==> config.mk <==
export PLATFORM = ihp-sg13g2
export DESIGN_NAME = ram_bus_master
export DESIGN_NICKNAME = d
export VERILOG_FILES = /design/src/rtl/mem_bus_pkg.sv /design/src/rtl/ram_bus_master.sv
export SDC_FILE = /design/constraint.sdc
export NUM_CORES = 1
export LEC_CHECK = 0
export BUFFER_PORTS_ARGS = -buffer_cell sg13g2_buf_2
export CORE_ASPECT_RATIO = 1.4
export CORE_MARGIN = 20
export CORE_UTILIZATION = 42
export DETAILED_ROUTE_END_ITERATION = 7
export HOLD_SLACK_MARGIN = 0.02
export PLACE_DENSITY = 0.73
export SYNTH_ARGS = -nofsm -noshare
export SYNTH_HDL_FRONTEND = slang
export SYNTH_SLANG_ARGS = --single-unit
==> constraint.sdc <==
create_clock -name clk -period 1.18 [get_ports clk]
set_clock_uncertainty 0.1 [all_clocks]
set_input_delay 0.118 -clock clk [delete_from_list [all_inputs] [get_ports clk]]
set_output_delay 0.118 -clock clk [all_outputs]
set_load 0.01 [all_outputs]
==> src/rtl/mem_bus_pkg.sv <==
// Shared definitions for the RAM bus master: bus widths, wait-state limit
// and the access FSM state encoding.
package mem_bus_pkg;

  localparam int ADDR_W   = 8;
  localparam int DATA_W   = 8;
  localparam int WAIT_MAX = 15;

  typedef enum logic [1:0] {
    IDLE   = 2'd0,
    SETUP  = 2'd1,
    STROBE = 2'd2,
    HOLD   = 2'd3
  } bus_state_e;

endpackage

==> src/rtl/ram_bus_master.sv <==
// Asynchronous-SRAM bus master: turns one CPU request into a
// SETUP / STROBE (WAIT_CYCLES) / HOLD access with fully registered strobes.
module ram_bus_master
  import mem_bus_pkg::*;
#(
  parameter int WAIT_CYCLES = 1
) (
  input  logic              clk,
  input  logic              reset,
  input  logic              req_valid,
  input  logic              req_write,
  input  logic [ADDR_W-1:0] req_addr,
  input  logic [DATA_W-1:0] req_wdata,
  output logic              req_ready,
  output logic              resp_valid,
  output logic [DATA_W-1:0] resp_rdata,
  output logic [ADDR_W-1:0] ram_address,
  output logic [DATA_W-1:0] ram_wdata,
  output logic              ram_data_oe,
  input  logic [DATA_W-1:0] ram_rdata,
  output logic              n_cs,
  output logic              n_oe,
  output logic              n_we,
  output bus_state_e        dbg_state
);

  if (WAIT_CYCLES < 1 || WAIT_CYCLES > WAIT_MAX) begin : g_bad_wait
    $error("ram_bus_master: WAIT_CYCLES=%0d outside 1..%0d", WAIT_CYCLES, WAIT_MAX);
  end

  localparam logic [3:0] CNT_LOAD = 4'(WAIT_CYCLES - 1);

  // Handshake: a request is taken at a rising edge where req_valid & req_ready;
  // req_ready is high only in IDLE and the request fields are latched then.
  bus_state_e        state_q, state_d;
  logic [3:0]        cnt_q, cnt_d;
  logic              write_q, write_d;
  logic [ADDR_W-1:0] addr_q, addr_d;
  logic [DATA_W-1:0] wdata_q, wdata_d;
  logic [DATA_W-1:0] rdata_q, rdata_d;
  logic              n_cs_q, n_cs_d;
  logic              n_oe_q, n_oe_d;
  logic              n_we_q, n_we_d;
  logic              data_oe_q, data_oe_d;
  logic              resp_valid_q, resp_valid_d;
  logic              req_ready_q, req_ready_d;

  // Output next-values are computed for the state being entered, so every
  // bus pin comes straight from a flop.
  always_comb begin
    state_d      = state_q;
    cnt_d        = cnt_q;
    write_d      = write_q;
    addr_d       = addr_q;
    wdata_d      = wdata_q;
    rdata_d      = rdata_q;
    n_cs_d       = 1'b1;
    n_oe_d       = 1'b1;
    n_we_d       = 1'b1;
    data_oe_d    = 1'b0;
    resp_valid_d = 1'b0;
    unique case (state_q)
      IDLE: begin
        if (req_valid) begin
          state_d   = SETUP;
          write_d   = req_write;
          addr_d    = req_addr;
          if (req_write) wdata_d = req_wdata;
          n_cs_d    = 1'b0;
          data_oe_d = req_write;
        end
      end
      SETUP: begin
        state_d   = STROBE;
        cnt_d     = CNT_LOAD;
        n_cs_d    = 1'b0;
        n_oe_d    = write_q;
        n_we_d    = ~write_q;
        data_oe_d = write_q;
      end
      STROBE: begin
        n_cs_d    = 1'b0;
        data_oe_d = write_q;
        if (cnt_q == 4'd0) begin
          state_d      = HOLD;
          resp_valid_d = 1'b1;
          if (!write_q) rdata_d = ram_rdata;
        end else begin
          cnt_d  = cnt_q - 4'd1;
          n_oe_d = write_q;
          n_we_d = ~write_q;
        end
      end
      HOLD: begin
        state_d = IDLE;
      end
      default: begin
        state_d = IDLE;
      end
    endcase
    req_ready_d = (state_d == IDLE);
  end

  always_ff @(posedge clk or posedge reset) begin
    if (reset) begin
      state_q      <= IDLE;
      cnt_q        <= 4'd0;
      write_q      <= 1'b0;
      addr_q       <= '0;
      wdata_q      <= '0;
      rdata_q      <= '0;
      n_cs_q       <= 1'b1;
      n_oe_q       <= 1'b1;
      n_we_q       <= 1'b1;
      data_oe_q    <= 1'b0;
      resp_valid_q <= 1'b0;
      req_ready_q  <= 1'b1;
    end else begin
      state_q      <= state_d;
      cnt_q        <= cnt_d;
      write_q      <= write_d;
      addr_q       <= addr_d;
      wdata_q      <= wdata_d;
      rdata_q      <= rdata_d;
      n_cs_q       <= n_cs_d;
      n_oe_q       <= n_oe_d;
      n_we_q       <= n_we_d;
      data_oe_q    <= data_oe_d;
      resp_valid_q <= resp_valid_d;
      req_ready_q  <= req_ready_d;
    end
  end

  assign req_ready   = req_ready_q;
  assign resp_valid  = resp_valid_q;
  assign resp_rdata  = rdata_q;
  assign ram_address = addr_q;
  assign ram_wdata   = wdata_q;
  assign ram_data_oe = data_oe_q;
  assign n_cs        = n_cs_q;
  assign n_oe        = n_oe_q;
  assign n_we        = n_we_q;
  assign dbg_state   = state_q;

endmodule
# Yosys cells after proc, flatten, opt, wreduce, memory -nomap -nowiden
# Cells that the tools add are included.
# word_totals
word_cells	42
input_bits	28
output_inout_bits	32
reg_bits	37
# classes
addsub	1
eq_ne	4
n_mux	15
bitwise_logic	1
reduce_logical	9
# op_table
operator	count
1-bit one-hot mux with 2 select lines	4
2-bit one-hot mux with 4 select lines	1
4-bit one-hot mux with 2 select lines	1
1-bit 2-to-1 mux	6
3-bit AND reduction	2
2-bit equality test, second input constant	2
2-bit logical NOT	2
4-bit logical NOT	1
2-bit 2-to-1 mux	2
4-bit 2-to-1 mux	1
2-bit AND reduction	2
4-bit by 1-bit subtractor with 4-bit output, second input constant	1
2-bit by 1-bit equality test with 1-bit output, second input constant	1
2-bit inequality test, second input constant	1
2-bit nonzero test	1
2-bit OR reduction	1
1-bit inverter	1

# Longest topological paths before layout
# Gate-level depths: netlist of the first run.
# logic_depth
word_depth	4
depth_mapped	5
ltp_nobuf	3

# Least setup slack after synthesis of the first run
# No wires, ideal clock.
# synth_path
kind	flip-flop to flip-flop
start	register state_q[0], in the netlist dbg_state[0]
end	register rdata_q[0], in the netlist resp_rdata[0]
required_ns	0.958
setup_ns	0.122
setup_slack_ns	-0.061
period_less_slack_ns	1.241
t_arrival_ns	1.019
path_buffers	1
stages_incl_launch_ff	5
path_cell_list	dfrbpq_1 or2_1 buf_4 nor4_2 mux2_1
# synth_between
elab_chain_cells	2
# synth_lines
element	line	rtl
from (decl)	ram_bus_master.sv:35	bus_state_e state_q, state_d;
from (signal assigned)	ram_bus_master.sv:119	state_q <= state_d;
2-bit equality test	ram_bus_master.sv:62	unique case (state_q)
3-bit AND reduction (no line)	--	
to (signal assigned)	ram_bus_master.sv:124	rdata_q <= rdata_d;
to (decl)	ram_bus_master.sv:40	logic [DATA_W-1:0] rdata_q, rdata_d;
# Every way passes these cells.
# A chain may end at the register's enable or synchronous reset.

# Final worst setup path of the first run
# layout_path
start	register state_q[1], in the netlist dbg_state[1]
end	register data_oe_q, in the netlist ram_data_oe
# layout_between
elab_chain_cells	3
word_cells_on_any_way	5
classes_between	2 x eq/ne; 1 x mux; 2 x reduce/logical
# layout_lines
element	line	rtl
2-bit equality test or 2-bit by 1-bit equality test with 1-bit output (tied branches)	ram_bus_master.sv:62	
2-bit OR reduction (no line)	--	
1-bit one-hot mux with 2 select lines (*)	ram_bus_master.sv:62	
named net data_oe_d	ram_bus_master.sv:44	logic data_oe_q, data_oe_d;
to (signal assigned)	ram_bus_master.sv:128	data_oe_q <= data_oe_d;
to (decl)	ram_bus_master.sv:44	
# Mark *: on every way through the listed nets, which the timed path passes. The rest lies on a longest branch.

==> flow_summary.ini, run 1 <==
[critical_path]
critPathKind = flip-flop to flip-flop
cp_cell_sequence = nor2_1 -> nand3_1 -> dlygate4sd3_1 -> nand2_1
cp_max_fo = 5
critPathRequiredTime_ps = 1180
crit_slowest_cell = dlygate4sd3_1
reg2reg_to = ram_data_oe
cp-start-kind = flip-flop
cp-end-kind = flip-flop
r2r_start = dbg_state[1]
r2r_setup_slack_ps = 100
ff2ff_path_depth = 4
slowest_delay_ps = 400
arrival_ps = 1090

[power_and_ir_drop]
power_uw = 4520
p_per_area_nw_per_um2 = 1160
sw_frac_of_total = 0.229
p_leak_uw = 0.173
power_frac_seq = 0.569
pwr-share-clk = 0.132
p_int_uw = 3490
vdd_drop_max_mv = 13.8
pwr-share-comb = 0.298
switching_power_uw = 1030

[floorplan]
initial_utilization = 0.438
fp-row-count = 24
die_x_um = 107
tap-cell-count = 0
fp.dieH_um = 134
io_pins = 60
fp.dieArea_um2 = 14400
core_area_um2 = 6100

[sta]
finalCritPeriodShare = 0.919
hold_viol = 0
rsz0062_at_grt = no
fmax_mhz = 922
holdWs_ps = 110
min_period_ps = 1080
slew_headroom = 0.911
setup-tns-final_ps = 0
finalWorstSetupSlack_ps = 95.8
worst_pin_slew_ps = 223
slew_violations = 0
drv_fanout = 0
setup_viol = 0

[routing]
wl_per_cell_um = 26.4
totalWireLength_um = 5790
drt_pass1_iterations = 4
drc_errors = 0
num_vias = 1131
drtAntennaViolNets = 0
via_per_inst = 5.16
drt_iter0_drc = 51

[final_layout]
layout-drive-gt1-share = 0.356
nets = 242
design_area_um2 = 3900
diodes = 0
n_fill_cell = 277
mostFrequentLayoutCell = buf_2
area_growth_pct = 46.1
ff_latch_area_um2 = 1770
multiInputGateArea_um2 = 827
mostFrequentLayoutCells = 62 x buf_2, 34 x dfrbpq_1, 27 x dlygate4sd3_1

[worst_hold_path]
hp-class = input pin to asynchronous set/reset pin

[placement]
dp_slack_ps = 90.5
dpl_cell_area_um2 = 3270
dp_hpwl_um = 4240
portBuffers = 59
routabilityCongestion = 0.480

[clocking]
cts_tree = done
clock_latency_ps = 220
cts.htree.levels = 3
clk_pin_slew_worst_paths_ps = 40
root_buffer = buf_4
cts_buffer_depth = 2
cts.sinks = 36
cts_buffers = 9

[status]
outcome = finished clean

[grt]
antenna_found_initial = 0
grt_overflow = 0
grt_pass1_vias = 1257
grt_max_degree = 9
track_usage = 0.0580
grt_pass1_wl_um = 8620

[run]
max-cap-violations = 0

[synthesis]
yosys_warnings = 1
seq_area_frac_synth = 0.660
avgSynthCellArea_um2 = 24.5
synth_ff_type = dfrbpq_1
synthCells = 109
synth_nets = 137
synth_seq_cells = 36
netlist_area_um2 = 2670
ys_types = 21
critical path: cells and delay by family, from the launching register on:
family                 cells  cell delay, ps
buffers and inverters      1             400
DFF                        1             220
and+or+nand+nor            3             250
state kept, by name, indices dropped and copies added (netlist names):
register	cells
n_we	1
cnt_q	4
resp_rdata	8
ram_wdata	8
dbg_state	2
resp_valid	1
n_cs	1
n_oe	1
write_q	1
ram_address	8
ram_data_oe	1
cell usage after synthesis (2+ instances only):
| cell type | number | area (um2) |
|---|---|---|
| a21o_1 | 2 | 25.4 |
| a22oi_1 | 2 | 21.7 |
| and2_1 | 4 | 36.3 |
| buf_1 | 3 | 21.8 |
| dfrbpq_1 | 36 | 1760 |
| inv_1 | 5 | 27.2 |
| mux2_1 | 25 | 454 |
| nand2_1 | 5 | 36.3 |
| nand2b_1 | 4 | 36.3 |
| nand3_1 | 2 | 18.1 |
| nor2_1 | 3 | 21.8 |
| nor2b_1 | 2 | 18.1 |
| nor3_1 | 2 | 18.1 |
| nor4_1 | 2 | 21.8 |
| o21ai_1 | 5 | 45.4 |
| or2_1 | 2 | 18.1 |
stage by stage:
stage | util | std cells
2_1_floorplan | - | 109
3_3_place_gp | 0.536 | 176
6_report | 0.640 | 219
5_1_grt | 0.640 | 219
3_5_place_dp | 0.536 | 176
4_1_cts | 0.637 | 219
how the worst max path moves through the flow:
stage / depth (start not counted) / startpoint / endpoint / slack (ps)
final: 4 / dbg_state[1] / ram_data_oe / 100
after global routing: 4 / cnt_q[2] / resp_rdata[7] / 30
after CTS: 4 / cnt_q[2] / resp_rdata[7] / 40
after detailed placement: 4 / cnt_q[2] / resp_rdata[5] / 90
after global placement: 4 / cnt_q[0] / resp_rdata[1] / 150
after floorplan: 4 / dbg_state[1] / resp_rdata[0] / -0.7
layout make-up:
class,instances,share of cell area
Clock buffer,12,0.0390
Inverter,5,0.00697
Clock inverter,4,0.00558
Timing Repair Buffer,99,0.284
Sequential cell,36,0.453
Multi-Input combinational cell,63,0.212
per-layer routing:
metal	GRT usage	routed length [um]	vias up
Metal5	0	0	-
Metal3	0.0779	2260	11
Metal1	-	-	617
Metal4	0	34	0
Metal2	0.164	3490	503
timing repair:
action,4_1_cts,5_1_grt
resized for setup,0,3
hold buffers,27,0
setup buffers,0,0
endpoints found under the setup margin,0,8
endpoints found under the hold margin,27,0
power by group through the flow:
stage	sequential [uW]	clock, uW	combinational, uW
after global placement	2580	0	1240
final	2580	598	1350
after detailed placement	2590	0	1280
after global routing	2620	671	1460
after CTS	2570	608	1350
after floorplan	2660	0	645
cell families after synthesis:
kind of cell,after synthesis,share of synthesized area
and+or+nand+nor,28,0.0978
buffers and inverters,10,0.0326
muxes,25,0.170
AOI/OAI and AO/OA,9,0.0346
xor gates and xnor gates,1,0.00543
DFF,36,0.660
Power figures use the tool's default switching activity.
==> run 2, diff against run 1 <==
--- a/config.mk
+++ b/config.mk
@@ -11,7 +11,7 @@
 export CORE_UTILIZATION = 42
 export DETAILED_ROUTE_END_ITERATION = 7
 export HOLD_SLACK_MARGIN = 0.02
-export PLACE_DENSITY = 0.73
+export PLACE_DENSITY = 0.78
 export SYNTH_ARGS = -nofsm -noshare
 export SYNTH_HDL_FRONTEND = slang
 export SYNTH_SLANG_ARGS = --single-unit
==> run 2 against run 1 <==
Clock power up 0.8%. Final cell count down 0.46%. Sequential power barely moved. Core utilization fell by 0.80 points. Die area stayed put. Sequential cell count unchanged. Critical path type unchanged.
==> flow_summary.ini, run 2 (same netlist as run 1, synthesis figures left out) <==
[status]
outcome = finished clean

[sta]
rsz0062_at_grt = no
fmax_mhz = 897
hold_viol = 0
slew_headroom = 0.909
min_period_ps = 1110
finalCritPeriodShare = 0.944
finalWorstSetupSlack_ps = 65.5
drv_fanout = 0
worst_pin_slew_ps = 229
slew_violations = 0
setup_viol = 0

[power_and_ir_drop]
pwr-share-comb = 0.295
switching_power_uw = 1060
sw_frac_of_total = 0.235
p_int_uw = 3460
vdd_drop_max_mv = 4.32
p_leak_uw = 0.175
pwr-share-clk = 0.133
power_frac_seq = 0.571
p_per_area_nw_per_um2 = 1170

[floorplan]
die_x_um = 107
core_area_um2 = 6100
fp.dieArea_um2 = 14400
io_pins = 60
tap-cell-count = 0
initial_utilization = 0.438
fp-row-count = 24
fp.dieH_um = 134

[routing]
via_per_inst = 5.39
drt_iter0_drc = 102
drtAntennaViolNets = 0
wl_per_cell_um = 27.8
drt_pass1_iterations = 4
num_vias = 1174
drc_errors = 0
totalWireLength_um = 6060

[clocking]
clock_latency_ps = 220
cts.sinks = 36
root_buffer = buf_4
clk_pin_slew_worst_paths_ps = 40
cts_buffer_depth = 2
cts_buffers = 9
cts.htree.levels = 3
cts_tree = done
cts_setup_buffers = 0

[placement]
dp_hpwl_um = 4610
dp_slack_ps = 53.9
dpl_cell_area_um2 = 3250
routabilityCongestion = 0.463
portBuffers = 59

[grt]
grt_overflow = 0
antenna_found_initial = 0
track_usage = 0.0620
grt_util_metal3 = 0.0743
grt_pass1_wl_um = 9140
busiest_layer = Metal2
grt_pass1_vias = 1265
grt_use_metal4 = 0
grt_use_metal2 = 0.187
grt_max_degree = 9

[final_layout]
final_core_util = 0.632
ff_latch_area_um2 = 1770
mostFrequentLayoutCell = buf_2
nets = 241
mostFrequentLayoutCells = 62 x buf_2, 34 x dfrbpq_1, 26 x dlygate4sd3_1
area_growth_pct = 44.3
n_fill_cell = 285
layout-drive-gt1-share = 0.349
multiInputGateArea_um2 = 827
design_area_um2 = 3860
diodes = 0

[critical_path]
crit_slowest_cell = dfrbpq_1
reg2reg_to = resp_rdata[0]
r2r_start = cnt_q[2]
cp-end-kind = flip-flop
cp_cell_sequence = nand2b_2 -> nor4_2 -> buf_2 -> mux2_1
cp_max_fo = 8
arrival_ps = 1120
r2r_setup_slack_ps = 70
critPathRequiredTime_ps = 1180
critPathKind = flip-flop to flip-flop
ff2ff_path_depth = 4
cp-start-kind = flip-flop
slowest_delay_ps = 230

[worst_hold_path]
hp-class = input pin to asynchronous set/reset pin

[run]
max-cap-violations = 0
[run 2: power by group through the flow]
stage	Sequential [uW]	Clock (uW)	Combinational, uW
floorplan	2660	0	645
global placement	2580	0	1240
detailed placement	2610	0	1280
CTS	2580	620	1340
global route	2620	672	1440
finish	2580	603	1340
[run 2: final cells by class]
| class | count | share of cell area |
|---|---|---|
| Timing Repair Buffer | 98 | 0.275 |
| Clock buffer | 12 | 0.0395 |
| Clock inverter | 4 | 0.00565 |
| Inverter | 5 | 0.00706 |
| Multi-Input combinational cell | 63 | 0.215 |
| Sequential cell | 36 | 0.458 |
[run 2: critical path: cells and delay by family, from the launching register on]
family | cells | cell delay, ps
buffers and inverters | 1 | 170
muxes | 1 | 190
DFF | 1 | 230
and+or+nand+nor | 2 | 300
[run 2: worst max-delay path by stage]
| stage | from | endpoint | slack [ps] | cells after the start |
|---|---|---|---|---|
| finish | cnt_q[2] | resp_rdata[0] | 70 | 4 |
| global route | cnt_q[2] | resp_rdata[0] | 2 | 4 |
| CTS | cnt_q[2] | resp_rdata[0] | 50 | 4 |
| detailed placement | cnt_q[2] | resp_rdata[0] | 50 | 4 |
| global placement | cnt_q[2] | resp_rdata[3] | 150 | 4 |
| floorplan | dbg_state[1] | resp_rdata[0] | -0.7 | 4 |
[run 2: through the flow]
stage / TNS (ps) / power (uW) / hold slack, ps / cells
floorplan: -5.63 / 3300 / 142 / 109
global placement: 0 / 3810 / 186 / 176
detailed placement: 0 / 3890 / 191 / 176
CTS: 0 / 4540 / 89.7 / 218
global route: 0 / 4740 / 106 / 218
finish: 0 / 4520 / 101 / 218
[run 2: timing repair]
item,CTS,global route
endpoints found under the setup margin,0,2
hold buffers,26,0
endpoints found under the hold margin,28,0
resized for setup,0,1
[run 2: per-layer routing]
layer / up-vias / wire length (um)
Metal5: - / 0
Metal1: 624 / -
Metal3: 10 / 2150
Metal2: 540 / 3870
Metal4: 0 / 48
==> run 3, diff against run 2 <==
--- a/config.mk
+++ b/config.mk
@@ -9,6 +9,7 @@
 export CORE_ASPECT_RATIO = 1.4
 export CORE_MARGIN = 20
 export CORE_UTILIZATION = 42
+export CTS_BUF_LIST = sg13g2_buf_2
 export DETAILED_ROUTE_END_ITERATION = 7
 export HOLD_SLACK_MARGIN = 0.02
 export PLACE_DENSITY = 0.78
==> constraint.sdc (replaced) <==
create_clock -name clk -period 1 [get_ports clk]
set_clock_uncertainty 0.1 [all_clocks]
set_input_delay 0.1 -clock clk [delete_from_list [all_inputs] [get_ports clk]]
set_output_delay 0.1 -clock clk [all_outputs]
set_load 0.01 [all_outputs]
==> run 3 against run 2 <==
The flow now finishes with violations (setup timing). Register-to-register slack got worse by 70 ps. Final cell count rose by 4.1%. Core utilization up 1.3 points. Via count grew 3.5%. First-iteration DRC count down 24%. Non-clock buffer count is 9 higher. Hold slack improved by 120 ps. Sequential share of layout area down 0.91 points. Die area stayed put. Clock power down 6.1%. Power is 16% higher. Routed wire length decreased by 4.2%. Largest cell class unchanged.
==> flow_summary.ini, run 3 (same netlist as run 1, synthesis figures left out) <==
[critical_path]
cp_max_fo = 8
arrival_ps = 1020
cp-start-kind = flip-flop
cp_num_buf_inv = 1
critPathRequiredTime_ps = 1010
cp_top_family = simple AND/OR/NAND/NOR gates
slowest_delay_ps = 190
ff2ff_path_depth = 4
cp-end-kind = flip-flop
cp.depth = 4
crit_slowest_cell = dfrbpq_1
cp_cell_sequence = or2_1 -> nor4_2 -> buf_8 -> mux2_1
critPathKind = flip-flop to flip-flop

[sta]
slew_headroom = 0.908
min_period_ps = 1000
hold_viol = 0
drv_fanout = 0
holdWs_ps = 221
slew_violations = 0
worst_pin_slew_ps = 231
finalCritPeriodShare = 1.00
fmax_mhz = 996
rsz0062_at_grt = yes
finalWorstSetupSlack_ps = -3.97
setup_viol = 1

[final_layout]
diodes = 0
ff_latch_area_um2 = 1770
n_fill_cell = 264
layout-drive-gt1-share = 0.366
nets = 250
mostFrequentLayoutCell = buf_2
design_area_um2 = 3930
multiInputGateArea_um2 = 844
area_growth_pct = 47.2
mostFrequentLayoutCells = 73 x buf_2, 34 x dfrbpq_1, 27 x dlygate4sd3_1

[routing]
drt_pass1_iterations = 4
drt_iter0_drc = 78
drtAntennaViolNets = 0
via_per_inst = 5.35
wl_per_cell_um = 25.6
num_vias = 1215
totalWireLength_um = 5810
drc_errors = 0

[grt]
grt_overflow = 0
grt_pass1_wl_um = 8900
grt_max_degree = 9
grt_pass1_vias = 1305
antenna_found_initial = 0
track_usage = 0.0580

[power_and_ir_drop]
p_per_area_nw_per_um2 = 1330
pwr-share-comb = 0.319
sw_frac_of_total = 0.234
p_int_uw = 4010
power_frac_seq = 0.573
pwr-share-clk = 0.108
vdd_drop_max_mv = 7.29
p_leak_uw = 0.173
switching_power_uw = 1230

[clocking]
cts_buffer_depth = 2
root_buffer = buf_2
clk_pin_slew_worst_paths_ps = 70
clock_latency_ps = 240
cts.sinks = 36
cts.htree.levels = 3
cts_buffers = 9
cts_tree = done

[floorplan]
fp.dieH_um = 134
io_pins = 60
fp.dieArea_um2 = 14400
fp-row-count = 24
die_x_um = 107
initial_utilization = 0.438
tap-cell-count = 0
core_area_um2 = 6100

[run]
max-cap-violations = 0

[worst_hold_path]
hp-class = flip-flop to flip-flop
min_path_cells = 2

[placement]
routabilityCongestion = 0.489
dpl_cell_area_um2 = 3330
portBuffers = 59
dp_hpwl_um = 4300

[status]
outcome = finished, violations left
failed_checks = setup timing
run 3: area by class of cell:
type / count / share of cell area
clock inverters: 4 / 0.00554
clock buffers: 12 / 0.0277
inverters: 5 / 0.00738
multi-input cells: 63 / 0.214
repair buffers: 107 / 0.296
flip-flops and latches: 36 / 0.449
run 3: power groups by stage:
| stage | logic, uW | registers [uW] | clock network, uW |
|---|---|---|---|
| floorplan | 765 | 3130 | 0 |
| global placement | 1550 | 3020 | 0 |
| detailed placement | 1600 | 3030 | 0 |
| CTS | 1670 | 3000 | 579 |
| global route | 1810 | 3040 | 635 |
| finish | 1670 | 3000 | 566 |
run 3: worst paths after layout:
check	start	end	slack, ps
setup / recovery	cnt_q[0]	resp_rdata[3]	-4
hold / removal	cnt_q[3]	cnt_q[3]	220
hold reg to reg	cnt_q[3]	cnt_q[3]	220
setup reg to reg	cnt_q[0]	resp_rdata[3]	-4
max in group asynchronous	reset	dbg_state[0]	70
min in group asynchronous	reset	ram_wdata[0]	410
run 3: through the flow:
| stage | total power (uW) | worst slack, ps | utilization | TNS (ps) | cells |
|---|---|---|---|---|---|
| global placement | 4570 | 48.6 | 0.546 | 0 | 183 |
| finish | 5230 | -3.97 | 0.645 | -3.97 | 227 |
| global route | 5480 | -36.0 | 0.645 | -119 | 227 |
| CTS | 5250 | -0.699 | 0.640 | -0.699 | 226 |
| floorplan | 3900 | -181 | - | -1450 | 109 |
| detailed placement | 4630 | 28.5 | 0.546 | 0 | 183 |
run 3: repair_timing:
item,in CTS,in global routing
pin swaps,1,1
gates cloned,0,0
hold buffers,27,0
endpoints found under the setup margin,1,10
hold endpoints to repair,28,0
resized for setup,0,3
setup buffers,0,1
run 3: metal layers:
layer,part of all wire,GRT usage,routed length [um]
Metal3,0.43,0.0839,2510
Metal5,0,0,0
Metal4,0.018,0.00201,102
Metal2,0.55,0.154,3200
run 3: worst register-to-register path, stage by stage (launching register included):
cell and delay (ps):
dfrbpq_1 190, or2_1 120, nor4_2 160, buf_8 130
mux2_1 170
